## src/rtl/axi_lite_pkg.sv

```systemverilog
// Shared definitions for the AXI4-Lite register slave: response codes,
// FSM state encodings and address-decode helpers.
package axi_lite_pkg;

  localparam logic [1:0] RESP_OKAY   = 2'b00;
  localparam logic [1:0] RESP_SLVERR = 2'b10;

  // Registers are 32-bit words; the two byte-offset bits are ignored.
  localparam int ADDR_LSB = 2;

  typedef enum logic {
    WR_IDLE,
    WR_RESP
  } wr_state_e;

  typedef enum logic {
    RD_IDLE,
    RD_DATA
  } rd_state_e;

  // Result of decoding a word index against the address map.
  typedef enum logic [1:0] {
    DEC_REG,
    DEC_STATUS,
    DEC_BAD
  } dec_e;

  // Writes succeed only into R/W registers; reads fail only outside the map.
  function automatic logic [1:0] resp_for(input dec_e kind, input logic is_write);
    if (is_write) return (kind == DEC_REG) ? RESP_OKAY : RESP_SLVERR;
    return (kind == DEC_BAD) ? RESP_SLVERR : RESP_OKAY;
  endfunction

endpackage

```

## src/rtl/axi_lite_reg_slave_if.sv

```systemverilog
// AXI4-Lite bus bundle between an initiator (master) and this register slave.
interface axi_lite_reg_slave_if #(
  parameter int ADDR_W = 32,
  parameter int DATA_W = 32
);
  localparam int STRB_W = DATA_W / 8;

  logic [ADDR_W-1:0] s_awaddr;
  logic              s_awvalid;
  logic              s_awready;
  logic [DATA_W-1:0] s_wdata;
  logic [STRB_W-1:0] s_wstrb;
  logic              s_wvalid;
  logic              s_wready;
  logic [1:0]        s_bresp;
  logic              s_bvalid;
  logic              s_bready;
  logic [ADDR_W-1:0] s_araddr;
  logic              s_arvalid;
  logic              s_arready;
  logic [DATA_W-1:0] s_rdata;
  logic [1:0]        s_rresp;
  logic              s_rvalid;
  logic              s_rready;

  modport slave (
    input  s_awaddr, s_awvalid, s_wdata, s_wstrb, s_wvalid, s_bready,
           s_araddr, s_arvalid, s_rready,
    output s_awready, s_wready, s_bresp, s_bvalid,
           s_arready, s_rdata, s_rresp, s_rvalid
  );

  modport master (
    output s_awaddr, s_awvalid, s_wdata, s_wstrb, s_wvalid, s_bready,
           s_araddr, s_arvalid, s_rready,
    input  s_awready, s_wready, s_bresp, s_bvalid,
           s_arready, s_rdata, s_rresp, s_rvalid
  );

endinterface

```

## src/rtl/axi_lite_reg_bank.sv

```systemverilog
// Register array with byte-strobed synchronous write, a combinational read
// port and a flat view of all registers for fabric-side outputs.
module axi_lite_reg_bank #(
  parameter int DATA_W   = 32,
  parameter int NUM_REGS = 4,
  parameter int IDX_W    = $clog2(NUM_REGS)
) (
  input  logic                       clk,
  input  logic                       resetn,
  input  logic                       we,
  input  logic [IDX_W-1:0]           wr_idx,
  input  logic [DATA_W-1:0]          wdata,
  input  logic [DATA_W/8-1:0]        wstrb,
  input  logic [IDX_W-1:0]           rd_idx,
  output logic [DATA_W-1:0]          rdata,
  output logic [NUM_REGS*DATA_W-1:0] regs_out
);

  logic [DATA_W-1:0] mem [NUM_REGS];

  // Clear on reset, otherwise merge the strobed bytes into the target word.
  always_ff @(posedge clk) begin
    if (!resetn) begin
      for (int i = 0; i < NUM_REGS; i++) mem[i] <= '0;
    end else if (we) begin
      for (int b = 0; b < DATA_W / 8; b++) begin
        if (wstrb[b]) mem[wr_idx][8*b +: 8] <= wdata[8*b +: 8];
      end
    end
  end

  // Read port sees the pre-write value during a same-cycle write.
  assign rdata = mem[rd_idx];

  for (genvar g = 0; g < NUM_REGS; g++) begin : g_flat
    assign regs_out[DATA_W*g +: DATA_W] = mem[g];
  end

endmodule

```

## src/rtl/axi_lite_reg_slave.sv

```systemverilog
// AXI4-Lite slave over a small register bank plus one read-only status word.
// Write and read paths run independently; AW and W may arrive in any order.
module axi_lite_reg_slave
  import axi_lite_pkg::*;
#(
  parameter int ADDR_W   = 32,
  parameter int DATA_W   = 32,
  parameter int NUM_REGS = 4
) (
  input  logic                       clk,
  input  logic                       resetn,
  axi_lite_reg_slave_if.slave        bus,
  input  logic [DATA_W-1:0]          status_in,
  output logic [NUM_REGS*DATA_W-1:0] regs_out
);

  localparam int RIDX_W = $clog2(NUM_REGS);
  localparam int WIDX_W = ADDR_W - ADDR_LSB;
  localparam logic [WIDX_W-1:0] NUM_REGS_W = WIDX_W'(NUM_REGS);

  // Classify a full word index: register, status word, or outside the map.
  function automatic dec_e decode(input logic [WIDX_W-1:0] widx);
    if (widx < NUM_REGS_W)  return DEC_REG;
    if (widx == NUM_REGS_W) return DEC_STATUS;
    return DEC_BAD;
  endfunction

  // Byte-offset bits carry no meaning in a word-addressed map.
  logic unused_addr_lsbs;
  assign unused_addr_lsbs = ^{bus.s_awaddr[ADDR_LSB-1:0], bus.s_araddr[ADDR_LSB-1:0]};

  // ---------------- write path ----------------
  wr_state_e           wr_state;
  logic                aw_held, w_held;
  logic [WIDX_W-1:0]   awidx_q;
  logic [DATA_W-1:0]   wdata_q;
  logic [DATA_W/8-1:0] wstrb_q;
  logic                bvalid_q;
  logic [1:0]          bresp_q;

  logic                aw_hs, w_hs, wr_fire, bank_we;
  logic [WIDX_W-1:0]   wr_widx;
  logic [DATA_W-1:0]   wr_data;
  logic [DATA_W/8-1:0] wr_strb;
  dec_e                wr_kind;

  assign bus.s_awready = !aw_held && !bvalid_q;
  assign bus.s_wready  = !w_held && !bvalid_q;
  assign aw_hs         = bus.s_awvalid && bus.s_awready;
  assign w_hs          = bus.s_wvalid && bus.s_wready;

  // A channel counts as available if already held or handshaking right now.
  assign wr_widx = aw_held ? awidx_q : bus.s_awaddr[ADDR_W-1:ADDR_LSB];
  assign wr_data = w_held ? wdata_q : bus.s_wdata;
  assign wr_strb = w_held ? wstrb_q : bus.s_wstrb;
  assign wr_kind = decode(wr_widx);
  assign wr_fire = (wr_state == WR_IDLE) && (aw_held || aw_hs) && (w_held || w_hs);
  assign bank_we = wr_fire && (wr_kind == DEC_REG);

  assign bus.s_bvalid = bvalid_q;
  assign bus.s_bresp  = bresp_q;

  // Write FSM: track held channels, commit once both present, wait for B.
  always_ff @(posedge clk) begin
    if (!resetn) begin
      wr_state <= WR_IDLE;
      aw_held  <= 1'b0;
      w_held   <= 1'b0;
      bvalid_q <= 1'b0;
      bresp_q  <= RESP_OKAY;
    end else begin
      case (wr_state)
        WR_IDLE: begin
          if (aw_hs) aw_held <= 1'b1;
          if (w_hs)  w_held  <= 1'b1;
          if (wr_fire) begin
            aw_held  <= 1'b1;
            w_held   <= 1'b1;
            bvalid_q <= 1'b1;
            bresp_q  <= resp_for(wr_kind, 1'b1);
            wr_state <= WR_RESP;
          end
        end
        WR_RESP: begin
          if (bvalid_q && bus.s_bready) begin
            aw_held  <= 1'b0;
            w_held   <= 1'b0;
            bvalid_q <= 1'b0;
            wr_state <= WR_IDLE;
          end
        end
        default: wr_state <= WR_IDLE;
      endcase
    end
  end

  // Capture address and data of whichever channel handshakes first.
  always_ff @(posedge clk) begin
    if (aw_hs) awidx_q <= bus.s_awaddr[ADDR_W-1:ADDR_LSB];
    if (w_hs) begin
      wdata_q <= bus.s_wdata;
      wstrb_q <= bus.s_wstrb;
    end
  end

  // ---------------- read path ----------------
  rd_state_e         rd_state;
  logic              arready_q;
  logic              rvalid_q;
  logic [1:0]        rresp_q;
  logic [DATA_W-1:0] rdata_q;

  logic              ar_hs;
  logic [WIDX_W-1:0] rd_widx;
  dec_e              rd_kind;
  logic [DATA_W-1:0] bank_rdata, rd_word;

  assign ar_hs   = bus.s_arvalid && arready_q;
  assign rd_widx = bus.s_araddr[ADDR_W-1:ADDR_LSB];
  assign rd_kind = decode(rd_widx);

  // Select the word a read would return: register, status, or zero.
  always_comb begin
    rd_word = '0;
    case (rd_kind)
      DEC_REG:    rd_word = bank_rdata;
      DEC_STATUS: rd_word = status_in;
      default:    rd_word = '0;
    endcase
  end

  assign bus.s_arready = arready_q;
  assign bus.s_rvalid  = rvalid_q;
  assign bus.s_rresp   = rresp_q;
  assign bus.s_rdata   = rdata_q;

  // Read FSM: latch data on AR handshake, hold it until R handshake.
  always_ff @(posedge clk) begin
    if (!resetn) begin
      rd_state  <= RD_IDLE;
      arready_q <= 1'b1;
      rvalid_q  <= 1'b0;
      rresp_q   <= RESP_OKAY;
      rdata_q   <= '0;
    end else begin
      case (rd_state)
        RD_IDLE: begin
          if (ar_hs) begin
            rdata_q   <= rd_word;
            rresp_q   <= resp_for(rd_kind, 1'b0);
            rvalid_q  <= 1'b1;
            arready_q <= 1'b0;
            rd_state  <= RD_DATA;
          end
        end
        RD_DATA: begin
          if (rvalid_q && bus.s_rready) begin
            rvalid_q  <= 1'b0;
            arready_q <= 1'b1;
            rd_state  <= RD_IDLE;
          end
        end
        default: rd_state <= RD_IDLE;
      endcase
    end
  end

  axi_lite_reg_bank #(
    .DATA_W   (DATA_W),
    .NUM_REGS (NUM_REGS),
    .IDX_W    (RIDX_W)
  ) u_bank (
    .clk      (clk),
    .resetn   (resetn),
    .we       (bank_we),
    .wr_idx   (wr_widx[RIDX_W-1:0]),
    .wdata    (wr_data),
    .wstrb    (wr_strb),
    .rd_idx   (rd_widx[RIDX_W-1:0]),
    .rdata    (bank_rdata),
    .regs_out (regs_out)
  );

endmodule

```

## src/flat_wrapper.sv

```systemverilog
// flat-port wrapper written by rule: the top's interface ports become plain ports
module axi_lite_reg_slave_flat import axi_lite_pkg::*;
#(
  parameter int ADDR_W   = 32,
  parameter int DATA_W   = 32,
  parameter int NUM_REGS = 4
)
  (clk, resetn, status_in, regs_out, bus_s_awaddr, bus_s_awvalid, bus_s_wdata, bus_s_wstrb, bus_s_wvalid, bus_s_bready, bus_s_araddr, bus_s_arvalid, bus_s_rready, bus_s_awready, bus_s_wready, bus_s_bresp, bus_s_bvalid, bus_s_arready, bus_s_rdata, bus_s_rresp, bus_s_rvalid);
  axi_lite_reg_slave_if #(.ADDR_W(ADDR_W), .DATA_W(DATA_W)) bus_i ();
  input  logic clk;
  input  logic resetn;
  input  logic [DATA_W-1:0] status_in;
  output logic [NUM_REGS*DATA_W-1:0] regs_out;
  input wire logic [$bits(bus_i.s_awaddr)-1:0] bus_s_awaddr;
  input wire logic [$bits(bus_i.s_awvalid)-1:0] bus_s_awvalid;
  input wire logic [$bits(bus_i.s_wdata)-1:0] bus_s_wdata;
  input wire logic [$bits(bus_i.s_wstrb)-1:0] bus_s_wstrb;
  input wire logic [$bits(bus_i.s_wvalid)-1:0] bus_s_wvalid;
  input wire logic [$bits(bus_i.s_bready)-1:0] bus_s_bready;
  input wire logic [$bits(bus_i.s_araddr)-1:0] bus_s_araddr;
  input wire logic [$bits(bus_i.s_arvalid)-1:0] bus_s_arvalid;
  input wire logic [$bits(bus_i.s_rready)-1:0] bus_s_rready;
  output wire logic [$bits(bus_i.s_awready)-1:0] bus_s_awready;
  output wire logic [$bits(bus_i.s_wready)-1:0] bus_s_wready;
  output wire logic [$bits(bus_i.s_bresp)-1:0] bus_s_bresp;
  output wire logic [$bits(bus_i.s_bvalid)-1:0] bus_s_bvalid;
  output wire logic [$bits(bus_i.s_arready)-1:0] bus_s_arready;
  output wire logic [$bits(bus_i.s_rdata)-1:0] bus_s_rdata;
  output wire logic [$bits(bus_i.s_rresp)-1:0] bus_s_rresp;
  output wire logic [$bits(bus_i.s_rvalid)-1:0] bus_s_rvalid;
  assign bus_i.s_awaddr = bus_s_awaddr;
  assign bus_i.s_awvalid = bus_s_awvalid;
  assign bus_i.s_wdata = bus_s_wdata;
  assign bus_i.s_wstrb = bus_s_wstrb;
  assign bus_i.s_wvalid = bus_s_wvalid;
  assign bus_i.s_bready = bus_s_bready;
  assign bus_i.s_araddr = bus_s_araddr;
  assign bus_i.s_arvalid = bus_s_arvalid;
  assign bus_i.s_rready = bus_s_rready;
  assign bus_s_awready = bus_i.s_awready;
  assign bus_s_wready = bus_i.s_wready;
  assign bus_s_bresp = bus_i.s_bresp;
  assign bus_s_bvalid = bus_i.s_bvalid;
  assign bus_s_arready = bus_i.s_arready;
  assign bus_s_rdata = bus_i.s_rdata;
  assign bus_s_rresp = bus_i.s_rresp;
  assign bus_s_rvalid = bus_i.s_rvalid;
  axi_lite_reg_slave #(.ADDR_W(ADDR_W), .DATA_W(DATA_W), .NUM_REGS(NUM_REGS)) u_core (.clk(clk), .resetn(resetn), .bus(bus_i), .status_in(status_in), .regs_out(regs_out));
endmodule
```

## config.mk

```make
export PLATFORM = asap7
export DESIGN_NAME = axi_lite_reg_slave_flat
export DESIGN_NICKNAME = d
export VERILOG_FILES = /design/src/rtl/axi_lite_pkg.sv /design/src/rtl/axi_lite_reg_slave_if.sv /design/src/rtl/axi_lite_reg_bank.sv /design/src/rtl/axi_lite_reg_slave.sv /design/src/flat_wrapper.sv
export SDC_FILE = /design/constraint.sdc
export NUM_CORES = 1
export LEC_CHECK = 0
export ABC_AREA = 1
export BUFFER_PORTS_ARGS = -buffer_cell BUFx4_ASAP7_75t_R
export CAP_MARGIN = 10
export CORE_AREA = 2.5 2.5 21.5 40.6
export CORNER = BC
export CTS_CLUSTER_DIAMETER = 15
export CTS_CLUSTER_SIZE = 24
export DETAILED_ROUTE_END_ITERATION = 8
export DIE_AREA = 0 0 24 43.1
export GPL_ROUTABILITY_DRIVEN = 0
export SETUP_SLACK_MARGIN = 15.0
export SYNTH_ARGS = -nofsm -noshare
export SYNTH_HDL_FRONTEND = slang
export SYNTH_SLANG_ARGS = --single-unit
```

## constraint.sdc

```tcl
# times in ps, capacitances in fF
create_clock -name clk -period 250 [get_ports clk]
set_clock_uncertainty 5 [all_clocks]
set_input_delay 62.5 -clock clk [delete_from_list [all_inputs] [get_ports clk]]
set_output_delay 62.5 -clock clk [all_outputs]
set_load 1 [all_outputs]
```

## asap7_excerpts/config.mk

```make
# From asap7/config.mk (excerpt)
# A value set with ?= is a default, which the design's own settings replace.
export DONT_USE_CELLS          = *x1p*_ASAP7* *xp*_ASAP7*
export DONT_USE_CELLS          += SDF* ICG*
export MIN_ROUTING_LAYER       ?= M2
export MIN_CLK_ROUTING_LAYER   ?= M4
export MAX_ROUTING_LAYER       ?= M7
```

## asap7_excerpts/tech.lef

```lef
# From asap7/lef/asap7_tech_1x_201209.lef (excerpt)
LAYER M2
  TYPE ROUTING ;
  DIRECTION HORIZONTAL ;
  WIDTH 0.018 ;
  PITCH 0.045 0.036 ;
END M2
LAYER M3
  TYPE ROUTING ;
  DIRECTION VERTICAL ;
  PITCH 0.036 ;
  WIDTH 0.018 ;
END M3
LAYER M4
  TYPE ROUTING ;
  DIRECTION HORIZONTAL ;
  PITCH 0.048 ;
  WIDTH 0.024 ;
END M4
LAYER M5
  TYPE ROUTING ;
  DIRECTION VERTICAL ;
  PITCH 0.048 ;
  WIDTH 0.024 ;
END M5
LAYER M6
  TYPE ROUTING ;
  DIRECTION HORIZONTAL ;
  PITCH 0.064 ;
  WIDTH 0.032 ;
END M6
LAYER M7
  TYPE ROUTING ;
  DIRECTION VERTICAL ;
  PITCH 0.064 ;
  WIDTH 0.032 ;
  TYPE ROUTING ;
  DIRECTION VERTICAL ;
END M7
# From asap7/lef/asap7sc7p5t_28_R_1x_220121a.lef (excerpt)
SITE asap7sc7p5t
  CLASS CORE ;
  SIZE 0.054 BY 0.270 ;
END asap7sc7p5t
```

## asap7_excerpts/setRC.tcl

```tcl
# From asap7/setRC.tcl (excerpt)
# kohm/um and fF/um, for estimates until the routed wires are extracted.
set_layer_rc -layer M2 -resistance 4.62311E-02 -capacitance 1.84542E-01
set_layer_rc -layer M3 -resistance 3.63251E-02 -capacitance 1.53955E-01
set_layer_rc -layer M4 -resistance 2.03083E-02 -capacitance 1.89434E-01
set_layer_rc -layer M5 -resistance 1.93005E-02 -capacitance 1.71593E-01
set_layer_rc -layer M6 -resistance 1.18619E-02 -capacitance 1.76146E-01
set_layer_rc -layer M7 -resistance 1.25311E-02 -capacitance 1.47030E-01
set_wire_rc -signal -resistance 3.23151E-02 -capacitance 1.73323E-01
set_wire_rc -clock -resistance 5.13971E-02 -capacitance 1.44549E-01
```

## asap7_excerpts/cells.lib

```liberty
/* Excerpt of the cell library that the flow read, with its values unchanged. Cells: for some kinds
   of gate, the type with the most total area after synthesis of run 1. It also covers part of the
   worst setup path after layout of run 1. Delay tables are given for some arcs of that path. Units
   and nominal conditions, the same in each file, are given once. Everything else is left out. */
/* asap7/lib/NLDM/asap7sc7p5t_AO_RVT_FF_nldm_211120.lib.gz */
library (asap7sc7p5t_AO_RVT_FF_nldm_211120) {
  delay_model : table_lookup;
  capacitive_load_unit (1,ff);
  leakage_power_unit : "1pW";
  time_unit : "1ps";
  voltage_unit : "1V";
  nom_temperature : 0;
  nom_voltage : 0.77;
  operating_conditions (PVT_0P77V_0C) {
    process : 1;
    temperature : 0;
    voltage : 0.77;
  }
  cell (AO21x1_ASAP7_75t_R) {
    area : 0.08748;
    leakage_power () {
      value : 82.0151;
    }
    pin (Y) {
      direction : output;
      function : "(A1 * A2) + (B)";
    }
    pin (A1) {
      direction : input;
      capacitance : 0.620008;
      rise_capacitance : 0.620008;
      fall_capacitance : 0.611597;
    }
    pin (A2) {
      direction : input;
      capacitance : 0.634173;
      rise_capacitance : 0.634173;
      fall_capacitance : 0.634001;
    }
    pin (B) {
      direction : input;
      capacitance : 0.634463;
      rise_capacitance : 0.626818;
      fall_capacitance : 0.634463;
    }
  }
}
/* asap7/lib/NLDM/asap7sc7p5t_OA_RVT_FF_nldm_211120.lib.gz */
library (asap7sc7p5t_OA_RVT_FF_nldm_211120) {
  lu_table_template (delay_template_7x7_x1) {
    variable_1 : input_net_transition;
    variable_2 : total_output_net_capacitance;
  }
  cell (OAI21x1_ASAP7_75t_R) {
    area : 0.11664;
    leakage_power () {
      value : 91.5746;
    }
    pin (Y) {
      direction : output;
      function : "(!A1 * !A2) + (!B)";
      timing () {
        related_pin : "A2";
        timing_sense : negative_unate;
        timing_type : combinational;
        cell_rise (delay_template_7x7_x1) {
          index_1 ("5, 10, 20, 40, 80, 160, 320");
          index_2 ("0.72, 1.44, 2.88, 5.76, 11.52, 23.04, 46.08");
          values ( \
            "7.62249, 9.5004, 13.1941, 20.5259, 35.1274, 64.3086, 122.646", \
            "8.79694, 10.7015, 14.4116, 21.754, 36.3768, 65.5727, 123.861", \
            "10.6223, 12.7978, 16.8088, 24.1873, 38.8103, 68.0325, 126.366", \
            "13.2696, 15.9262, 20.5735, 28.794, 43.4584, 72.717, 131.206", \
            "17.2274, 20.5181, 26.2519, 36.0986, 52.9224, 82.4706, 140.835", \
            "23.354, 27.4966, 34.5892, 46.7621, 66.4664, 100.974, 160.968", \
            "32.9131, 38.2257, 47.4283, 62.7154, 87.3468, 128.026, 197.173" \
          );
        }
      }
    }
    pin (A1) {
      direction : input;
      capacitance : 1.23921;
      rise_capacitance : 1.23921;
      fall_capacitance : 1.22492;
    }
    pin (A2) {
      direction : input;
      capacitance : 1.07892;
      rise_capacitance : 1.07761;
      fall_capacitance : 1.07892;
    }
    pin (B) {
      direction : input;
      capacitance : 1.37889;
      rise_capacitance : 1.37827;
      fall_capacitance : 1.37889;
    }
  }
}
/* asap7/lib/NLDM/asap7sc7p5t_SIMPLE_RVT_FF_nldm_211120.lib.gz */
library (asap7sc7p5t_SIMPLE_RVT_FF_nldm_250407) {
  lu_table_template (delay_template_7x7) {
    variable_1 : input_net_transition;
    variable_2 : total_output_net_capacitance;
  }
  cell (NAND3x1_ASAP7_75t_R) {
    area : 0.16038;
    cell_leakage_power : 109.163;
    leakage_power () {
      value : 109.163;
    }
    pin (Y) {
      direction : output;
      function : "(!A) + (!B) + (!C)";
    }
    pin (A) {
      direction : input;
      capacitance : 1.42068;
      rise_capacitance : 1.41627;
      fall_capacitance : 1.42068;
    }
    pin (B) {
      direction : input;
      capacitance : 1.38196;
      rise_capacitance : 1.38196;
      fall_capacitance : 1.33708;
    }
    pin (C) {
      direction : input;
      capacitance : 1.33341;
      rise_capacitance : 1.33341;
      fall_capacitance : 1.28371;
    }
  }
  cell (NOR2x2_ASAP7_75t_R) {
    area : 0.1458;
    pin (Y) {
      direction : output;
      function : "(!A * !B)";
      timing () {
        related_pin : "A";
        timing_sense : negative_unate;
        timing_type : combinational;
        cell_fall (delay_template_7x7) {
          index_1 ("5, 10, 20, 40, 80, 160, 320");
          index_2 ("1.44, 2.88, 5.76, 11.52, 23.04, 46.08, 92.16");
          values ( \
            "6.93264, 8.73211, 12.1946, 18.9811, 32.4361, 59.2911, 112.931", \
            "8.44666, 10.2645, 13.7471, 20.5541, 34.041, 60.8854, 114.546", \
            "10.7156, 13.02, 16.8879, 23.7455, 37.2477, 64.1424, 117.774", \
            "13.7775, 16.8085, 21.8272, 29.9906, 43.7167, 70.5953, 124.258", \
            "17.9366, 21.8517, 28.4557, 39.1611, 55.9979, 83.5882, 137.283", \
            "23.6692, 28.6913, 37.2894, 51.4539, 73.5418, 107.884, 163.325", \
            "31.7071, 38.2692, 49.5177, 67.7089, 96.9505, 142.348, 211.687" \
          );
        }
      }
    }
    pin (A) {
      direction : input;
      capacitance : 2.10831;
      rise_capacitance : 2.03878;
      fall_capacitance : 2.10831;
    }
    pin (B) {
      direction : input;
      capacitance : 2.22658;
      rise_capacitance : 2.22658;
      fall_capacitance : 2.22236;
    }
  }
}
/* asap7/lib/NLDM/asap7sc7p5t_SEQ_RVT_FF_nldm_220123.lib */
library (asap7sc7p5t_SEQ_RVT_FF_nldm_220123) {
  cell (DFFHQNx1_ASAP7_75t_R) {
    area : 0.2916;
    leakage_power () {
      value : 150.698;
    }
    pin (QN) {
      direction : output;
      function : "IQN";
    }
    pin (CLK) {
      direction : input;
      capacitance : 0.52201;
      rise_capacitance : 0.517449;
      fall_capacitance : 0.52201;
    }
    pin (D) {
      direction : input;
      capacitance : 0.62135;
      rise_capacitance : 0.62135;
      fall_capacitance : 0.619256;
    }
    ff (IQN,IQNN) {
      clocked_on : "CLK";
      next_state : "!D";
    }
  }
}
```

[Cells and area after synthesis of run 1, for the excerpt's cell types]
Cells by type
  DFFHQNx1: count 235, area 68.526 um^2
  AO21x1: count 264, area 23.095 um^2
  NAND3x1: count 132, area 21.170 um^2
  OAI21x1: count 145, area 16.913 um^2
  NOR2x2: count 4, area 0.583 um^2
  other types (26): count 726, area 54.981 um^2
  all cells: count 1506, area 185.268 um^2

[Slew, load and delay along the final worst setup path of run 1]
With extracted wires. A load is pins plus wire; the timer also models wire resistance, so a delay can differ from the table's value at that load.
Launch
  path kind: register -> register
  launch clock arrival: 62.2 ps
Arc by arc
  DFFHQNx1: arc CLK->QN, transitions rise->fall, wire delay to the input 0.0 ps, slew at the input 14.9 ps, output load 4.12 fF, cell delay 48.0 ps
  INVx5: arc A->Y, transitions fall->rise, wire delay to the input 0.3 ps, slew at the input 32.0 ps, output load 8.96 fF, cell delay 14.6 ps
  OR2x2: arc B->Y, transitions rise->rise, wire delay to the input 0.9 ps, slew at the input 20.2 ps, output load 2.27 fF, cell delay 19.1 ps
  NOR2x2: arc B->Y, transitions rise->fall, wire delay to the input 0.2 ps, slew at the input 10.5 ps, output load 2.44 fF, cell delay 8.6 ps
  NAND2x2: arc B->Y, transitions fall->rise, wire delay to the input 0.2 ps, slew at the input 12.8 ps, output load 2.43 fF, cell delay 10.0 ps
  NAND2x2: arc B->Y, transitions rise->fall, wire delay to the input 0.3 ps, slew at the input 14.5 ps, output load 2.60 fF, cell delay 8.5 ps
  NAND2x2: arc B->Y, transitions fall->rise, wire delay to the input 0.3 ps, slew at the input 11.0 ps, output load 4.65 fF, cell delay 12.4 ps
  NOR2x2: arc A->Y, transitions rise->fall, wire delay to the input 1.0 ps, slew at the input 20.9 ps, output load 4.52 fF, cell delay 15.2 ps
  OAI21x1: arc B->Y, transitions fall->rise, wire delay to the input 0.6 ps, slew at the input 19.4 ps, output load 5.68 fF, cell delay 16.0 ps
  BUFx3: arc A->Y, transitions rise->rise, wire delay to the input 0.6 ps, slew at the input 40.2 ps, output load 1.95 fF, cell delay 20.0 ps
  AOI21x1: arc A2->Y, transitions rise->fall, wire delay to the input 0.1 ps, slew at the input 8.3 ps, output load 2.51 fF, cell delay 10.3 ps
  NAND2x2: arc B->Y, transitions fall->rise, wire delay to the input 0.3 ps, slew at the input 20.5 ps, output load 5.42 fF, cell delay 16.7 ps
  OAI21x1: arc A2->Y, transitions rise->fall, wire delay to the input 0.7 ps, slew at the input 24.5 ps, output load 1.53 fF, cell delay 10.8 ps
  BUFx6f: arc A->Y, transitions fall->fall, wire delay to the input 0.1 ps, slew at the input 23.7 ps, output load 11.60 fF, cell delay 19.0 ps
  OAI21x1: arc A2->Y, transitions fall->rise, wire delay to the input 5.8 ps, slew at the input 23.5 ps, output load 0.70 fF, cell delay 11.0 ps
End of the path
  arrival time: 314.1 ps
  data required time: 294.3 ps
  slack: -19.8 ps

==> summary.txt, run 1 <==
Status
  • Status: finished with violations
  • Violated checks: negative setup slack

Setup path
  • Setup Crit Path Kind: flip-flop to flip-flop
  • Endpoint class of the critical path: flip-flop
  • Type of origin of the critical path: flip-flop
  • CP Max Fanout: 8
  • Endpoint required time on the critical path: 294 ps
  • Arrival time at the worst endpoint: 314 ps

Yosys
  • Number of library cell types mapped by synthesis: 31
  • Mean Syn Cell Area: 0.1230 um2
  • Async SR Flop Fraction: 0
  • Total standard cell area after synthesis: 185.3 um2
  • Most used standard cell by instance count after synthesis: AO21x1
  • Most frequent cells after synthesis: AO21x1, INVx1, DFFHQNx1
  • Area share of the largest cell type after synthesis: 0.3699
  • Warnings, synthesis: 1
  • Biggest area contributors in the synthesized netlist: DFFHQNx1, AO21x1, NAND3x1, OAI21x1, INVx1
  • Count of mapped cells out of synthesis: 1506
  • Post-synth top flop: DFFHQNx1
  • Flip-flop and latch count after synthesis: 235
  • Biggest area consumer among synthesized cells: DFFHQNx1
  • Sequential-to-total area share from yosys stat: 0.3699

Placement
  • Port Buf Inserts: 301
  • Final HPWL from detailed placement: 4.528 mm
  • Pre-CTS worst setup slack: -52.22 ps
  • Dpl cell area: 234.6 um2

STA
  • Final-layout worst hold slack: between 8 and 9 ps
  • Post-route worst setup slack: -19.77 ps
  • Hold violation total from the final report: 0
  • Remaining max-slew budget at the tightest pin: 0.7101
  • Sum of negative setup slack: -1703 ps
  • Final setup viols: 128
  • Minimum clock period: 269.8 ps
  • Unrepaired setup endpoints after global routing: yes
  • Transition time of the tightest slew-check pin: 92.77 ps
  • Final cycle utilization of the critical path: 1.079
  • Max Freq: 3707 MHz
  • Number of pins with negative max-slew slack in the final report: 0

Power
  • Static Leakage: 162.6 nW
  • Peak supply drop: 7.608 mV
  • Power per unit of standard cell area: 16770 nW/um2

Floorplan
  • # IOs: 308
  • DIE HEIGHT: roughly 43 um
  • CORE AREA: 716.5 um2
  • Initial core utilization: 0.2586
  • Horiz. Die Dim: 24 um
  • Area enclosed by the die boundary: slightly above 1000 um2
  • Row cnt: 140

Layout
  • Fraction of layout instances using a drive strength above 1: 0.3404
  • Area taken by multi-input logic gates: 104.8 um2
  • Sequential cell area: between 60 and 70 um2
  • Antenna Diode Count: 0
  • Post-route design area: 246.8 um2
  • Net count of the finished layout: 2022
  • Filler Cells Inserted: 3313
  • Area grow syn2layout: 33.23%
  • Final core occ: 0.3445

GRT
  • Global-route wire length before repair: 7.977 mm
  • Global routing usage summed across all routing layers: 0.06117
  • Pin count of the biggest net entering global routing: 41
  • Vias in the first global route: 13030
  • Global route total overflow: 0

Flow run
  • Max-cap viol count: 0

Clocking
  • Clock network latency to the later pin of the worst-skew pair: about 64 ps
  • Clock tree from TritonCTS: built
  • Clock net sink count: 235
  • Number of buffers inserted during clock tree synthesis: 13
  • Number of buffers added to fix hold violations after cts: 0
  • H-tree lvl count: 1
  • Clock-pin slew on the worst setup and hold paths: 26 ps
  • Buffer levels on the longest clock path: 3
  • Cell chosen for the clock root: BUFx8

Detailed routing
  • Mean routed wirelength per cell: roughly 2.5 um
  • DRT iter0 DRCs: 171
  • DRC Markers: 0
  • Antenna Nets Post-Route: 0
  • Via density per instance: 6.237
  • Routed WL: 5.417 mm
  • First drt pass iteration count: 4
  • Via total after detailed routing: 13490

Worst hold path
  • Min-Delay Path Class: input pin to flip-flop
[metrics by stage]
stage / power (mW) / instances
floorplan: 2.821 / 1507
global placement: 3.165 / 2123
detailed placement: 3.179 / 2123
CTS: 4.152 / 2153
global route: 4.271 / 2163
finish: 4.139 / 2163
[cell type report]
cell class	count	share of cell area
flip-flops and latches	235	0.2777
repair buffers	457	0.2002
well taps	280	0.03308
multi-input cells	914	0.4245
clock buffers	15	0.01719
inverters	260	0.04702
tie cells	2	0.0003544
[report_power, final]
part	switching, mW	total [mW]	internal, mW
Combinational	0.623	1.29	0.662
Sequential	0.106	1.88	1.78
Clock	0.490	0.969	0.479
[flip-flops by register name, indices dropped and copies added (netlist names), 4 cells and up]
signal	cells
u_core.awidx_q	30
u_core.bus.s_rdata	32
u_core.u_bank.mem	128
u_core.wdata_q	32
u_core.wstrb_q	4
[layer usage]
metal	routed length [um]	global-route usage	vias to the layer above
M6	0	0	0
M5	268	0.01976	0
M1	-	-	5564
M7	0	0	-
M2	2171	0.1339	7254
M4	561	0.02895	112
M3	2416	0.1166	561
[kinds of logic (layout without fill, tap and decap cells)]
| group | count (synthesis) | in the layout | share of synthesized area |
|---|---|---|---|
| compound gates | 529 | 529 | 0.2889 |
| buf+inv | 356 | 732 | 0.1016 |
| flops | 235 | 235 | 0.3699 |
| other cells | 1 | 2 | 0.0002361 |
| simple gates | 385 | 385 | 0.2394 |
[placed cells by master, fill, tap and decap left out, types with 2 or more instances in the layout]
| cell | synthesis | layout |
|---|---|---|
| AND3x2 | 1 | 2 |
| DFFHQNx1 | 235 | 234 |
| OA21x2 | 44 | 44 |
| AND2x4 | 0 | 6 |
| BUFx3 | 5 | 83 |
| INVx1 | 257 | 252 |
| BUFx2 | 86 | 2 |
| TIELOx1 | 1 | 2 |
| BUFx16f | 0 | 11 |
| AND3x1 | 6 | 5 |
| AND2x2 | 47 | 41 |
| NOR2x2 | 4 | 9 |
| OAI21x1 | 145 | 145 |
| OR4x1 | 5 | 5 |
| NOR2x1 | 113 | 108 |
| AO21x1 | 264 | 264 |
| INVx2 | 1 | 5 |
| BUFx4 | 0 | 300 |
| BUFx12f | 0 | 6 |
| NAND3x1 | 132 | 87 |
| AOI211x1 | 2 | 2 |
| NAND2x2 | 5 | 11 |
| AOI21x1 | 71 | 71 |
| BUFx4f | 3 | 3 |
| NAND3x2 | 0 | 45 |
| NOR3x1 | 5 | 5 |
| AND5x1 | 2 | 2 |
| BUFx8 | 0 | 5 |
| BUFx6f | 2 | 60 |
| NAND2x1 | 63 | 57 |
[worst paths after layout]
path,startpoint,cells past startpoint,slack [ps],endpoint
max,u_core.aw_held$_SDFFE_PN0P_,14,-20,u_core.u_bank.mem[1][19]$_SDFFCE_PN0P_
min,status_in[16],3,9,u_core.bus.s_rdata[16]$_SDFFE_PN0P_
max reg2reg,u_core.aw_held$_SDFFE_PN0P_,14,-20,u_core.u_bank.mem[1][19]$_SDFFCE_PN0P_
min reg2reg,u_core.rd_state$_SDFF_PN0_,1,31,u_core.rd_state$_SDFF_PN0_
[critical path, stage by stage (launching register included)]
cell and delay (ps):
DFFHQNx1 48, INVx5 15, OR2x2 19, NOR2x2 9, NAND2x2 10, NAND2x2 9, NAND2x2 12, NOR2x2 15
OAI21x1 16, BUFx3 20, AOI21x1 10, NAND2x2 17, OAI21x1 11, BUFx6f 19, OAI21x1 11
[repair_timing]
action / 4_1_cts / 5_1_grt
gates cloned: 2 / 2
setup buffers: 13 / 8
setup endpoints to repair: 130 / 130
pin swaps: 21 / 37
resized for setup: 35 / 27
No activity file was read; power rests on OpenSTA's default activity.
==> run 2: changes to the inputs <==
--- a/config.mk
+++ b/config.mk
@@ -8,12 +8,12 @@
 export ABC_AREA = 1
 export BUFFER_PORTS_ARGS = -buffer_cell BUFx4_ASAP7_75t_R
 export CAP_MARGIN = 10
-export CORE_AREA = 2.5 2.5 21.5 40.6
+export CORE_AREA = 2.5 2.5 17.9 33.3
 export CORNER = BC
 export CTS_CLUSTER_DIAMETER = 15
 export CTS_CLUSTER_SIZE = 24
 export DETAILED_ROUTE_END_ITERATION = 8
-export DIE_AREA = 0 0 24 43.1
+export DIE_AREA = 0 0 20.4 35.8
 export GPL_ROUTABILITY_DRIVEN = 0
 export SETUP_SLACK_MARGIN = 15.0
 export SYNTH_ARGS = -nofsm -noshare
==> summary.txt, run 2 (same netlist as run 1, synthesis figures left out) <==
Status
  • Status: finished with violations (unchanged)
  • Violated checks: negative setup slack (unchanged)

Detailed routing
  • Via total after detailed routing: 13260 (was 13490)
  • First drt pass iteration count: 4 (unchanged)
  • Antenna Nets Post-Route: 0 (unchanged)
  • M3 WL post-DR: 2.233 mm (was 2.416 mm)
  • Wl on M2: 1.828 mm (was 2.171 mm)
  • Routed length on M4: 620 um (was 561 um)
  • DRT iter0 DRCs: 130 (was 171)
  • Via density per instance: 6.346 (was 6.237)
  • Mean routed wirelength per cell: 2.323 um (was 2.504 um)
  • Routed WL: 4.853 mm (was 5.417 mm)
  • DRC Markers: 0 (unchanged)

Power
  • Peak supply drop: 6.846 mV (was 7.608 mV)
  • Part of the power in combinational logic: 0.303 (was 0.311)
  • Proportion of power drawn by the clock network: 0.236 (was 0.234)
  • Sequential share of power: 0.460 (was 0.455)
  • Power per unit of standard cell area: 17190 nW/um2 (was 16770 nW/um2)
  • Static Leakage: 154.6 nW (was 162.6 nW)
  • Sw Ratio: 0.2920 (was 0.2946)
  • Net switching power figure: 1.199 mW (was 1.219 mW)
  • Cell internal power dissipation: 2.906 mW (was 2.919 mW)

Placement
  • Final HPWL from detailed placement: 4.025 mm (was 4.528 mm)
  • Port Buf Inserts: 301 (unchanged)
  • Pre-CTS worst setup slack: -48.50 ps (was -52.22 ps)

Floorplan
  • CORE AREA: 467.9 um2 (was 716.5 um2)
  • Horiz. Die Dim: 20.40 um (was 24 um)
  • Area enclosed by the die boundary: 730.3 um2 (was 1034 um2)
  • Row cnt: 113 (was 140)
  • Initial core utilization: 0.3960 (was 0.2586)
  • DIE HEIGHT: 35.80 um (was 43.10 um)
  • # IOs: 308 (unchanged)

STA
  • Max Freq: 3693 MHz (was 3707 MHz)
  • Final setup viols: 128 (unchanged)
  • Unrepaired setup endpoints after global routing: yes (unchanged)
  • Sum of negative setup slack: -1676 ps (was -1703 ps)
  • Hold violation total from the final report: 0 (unchanged)
  • Remaining max-slew budget at the tightest pin: 0.6460 (was 0.7101)
  • Transition time of the tightest slew-check pin: 113.3 ps (was 92.77 ps)
  • Number of pins with negative max-slew slack in the final report: 0 (unchanged)
  • Minimum clock period: 270.8 ps (was 269.8 ps)
  • Final cycle utilization of the critical path: 1.083 (was 1.079)
  • Post-route worst setup slack: -20.81 ps (was -19.77 ps)

Layout
  • Leading cell types in the layout, fill and taps excluded: BUFx4, AO21x1, INVx1, DFFHQNx1, OAI21x1 (unchanged)
  • Largest Register: u_core.u_bank.mem (unchanged)
  • Commonest non-fill, non-tap cell in the layout: BUFx4 (unchanged)
  • Fraction of layout instances using a drive strength above 1: 0.3183 (was 0.3404)
  • Filler Cells Inserted: 2547 (was 3313)
  • Net count of the finished layout: 2001 (was 2022)
  • Number of flip-flops in the largest register: 128 (unchanged)
  • Antenna Diode Count: 0 (unchanged)
  • Area grow syn2layout: 28.84% (was 33.23%)

Setup path
  • CP Max Fanout: 21 (was 8)
  • Type of origin of the critical path: flip-flop (unchanged)
  • Endpoint class of the critical path: flip-flop (unchanged)
  • Setup slack on the worst flop-to-flop path: -21 ps (was -20 ps)
  • Setup Crit Path Kind: flip-flop to flip-flop (unchanged)
  • Endpoint required time on the critical path: 305 ps (was 294 ps)
  • Arrival time at the worst endpoint: 326 ps (was 314 ps)

Clocking
  • Clock-pin slew on the worst setup and hold paths: 16 ps (was 26 ps)
  • Buffer levels on the longest clock path: 3 (unchanged)
  • Clock net sink count: 235 (unchanged)
  • Number of buffers inserted during clock tree synthesis: 13 (unchanged)
  • H-tree lvl count: 1 (unchanged)
  • Number of buffers added to fix hold violations after cts: 0 (unchanged)
  • Clock network latency to the later pin of the worst-skew pair: 65 ps (was 64 ps)
  • Cell chosen for the clock root: BUFx8 (unchanged)
  • Clock tree from TritonCTS: built (unchanged)

GRT
  • Pin count of the biggest net entering global routing: 65 (was 41)
  • Global route total overflow: 0 (unchanged)
  • Global routing usage summed across all routing layers: 0.07863 (was 0.06117)
  • Global-route wire length before repair: 7.326 mm (was 7.977 mm)
  • Vias in the first global route: 12930 (was 13030)

Flow run
  • Max-cap viol count: 0 (unchanged)

Worst hold path
  • Min-Delay Path Class: input pin to flip-flop (unchanged)
==> run 2: changes by cell type in the layout (fill, tap and decap cells not counted), sizes merged <==
cell,delta
INV,+1
BUF,-21
==> run 2: routing by layer <==
| metal | up-vias | global-route usage | share of wire |
|---|---|---|---|
| M1 | 5549 | - | - |
| M3 | 547 | 0.1556 | 0.46 |
| M7 | - | 0 | 0 |
| M4 | 100 | 0.04433 | 0.13 |
| M6 | 0 | 0 | 0 |
| M5 | 0 | 0.01889 | 0.035 |
| M2 | 7060 | 0.1649 | 0.38 |
==> run 2: layout make-up <==
type	instances	area, um2	area share
Sequential cell	235	68.54	0.2871
Clock inverter	1	0.1458	0.0006108
Clock buffer	15	4.243	0.01777
Timing Repair Buffer	436	46.28	0.1939
Tie cell	2	0.08748	0.0003665
Multi-Input combinational cell	914	101.2	0.4241
Inverter	260	11.58	0.04850
Tap cell	226	6.590	0.02761
==> run 2: what timing repair did <==
action | 4_1_cts | 5_1_grt
setup endpoints to repair | 130 | 129
pin swaps | 9 | 43
setup buffers | 15 | 1
resized for setup | 23 | 4
cloned | 1 | 0
==> run 2: power groups by stage <==
stage	Sequential [mW]	Clock (mW)	Combinational [mW]
floorplan	1.93	0	0.888
global placement	1.94	0	1.20
detailed placement	1.94	0	1.20
CTS	1.89	0.990	1.25
global route	1.90	1.02	1.31
finish	1.89	0.970	1.25
==> run 2: final timing paths <==
check	depth (start not counted)	to	startpoint
worst max-delay path	12	u_core.u_bank.mem[1][24]$_SDFFCE_PN0P_	u_core.aw_held$_SDFFE_PN0P_
worst min-delay path	2	u_core.awidx_q[16]$_DFFE_PP_	bus_s_awaddr[18]
worst max register to register	12	u_core.u_bank.mem[1][24]$_SDFFCE_PN0P_	u_core.aw_held$_SDFFE_PN0P_
worst min register to register	1	u_core.rd_state$_SDFF_PN0_	u_core.rd_state$_SDFF_PN0_
==> run 2: metrics by stage <==
step / hold WS (ps) / total power, mW / util / instance area (um2) / std cells
after floorplan: 30.19 / 2.821 / - / 189.5 / 1507
after global placement: 30.91 / 3.132 / 0.4949 / 231.5 / 2056
after detailed placement: 32.15 / 3.143 / 0.4949 / 231.5 / 2056
after CTS: 8.737 / 4.136 / 0.5097 / 238.5 / 2088
after global routing: 7.943 / 4.225 / 0.5102 / 238.7 / 2089
final: 11.70 / 4.105 / 0.5102 / 238.7 / 2089
==> run 2: worst max-delay path, cell delays in order (launching register included) <==
cell and delay [ps]:
DFFHQNx1 48, INVx5 14, OR2x2 19, NOR2x2 8, NAND2x2 10, NAND2x2 8
NAND2x2 15, NOR2x2 15, OAI21x1 14, BUFx10 26, AOI21x1 30, NAND3x1 26
OAI21x1 11
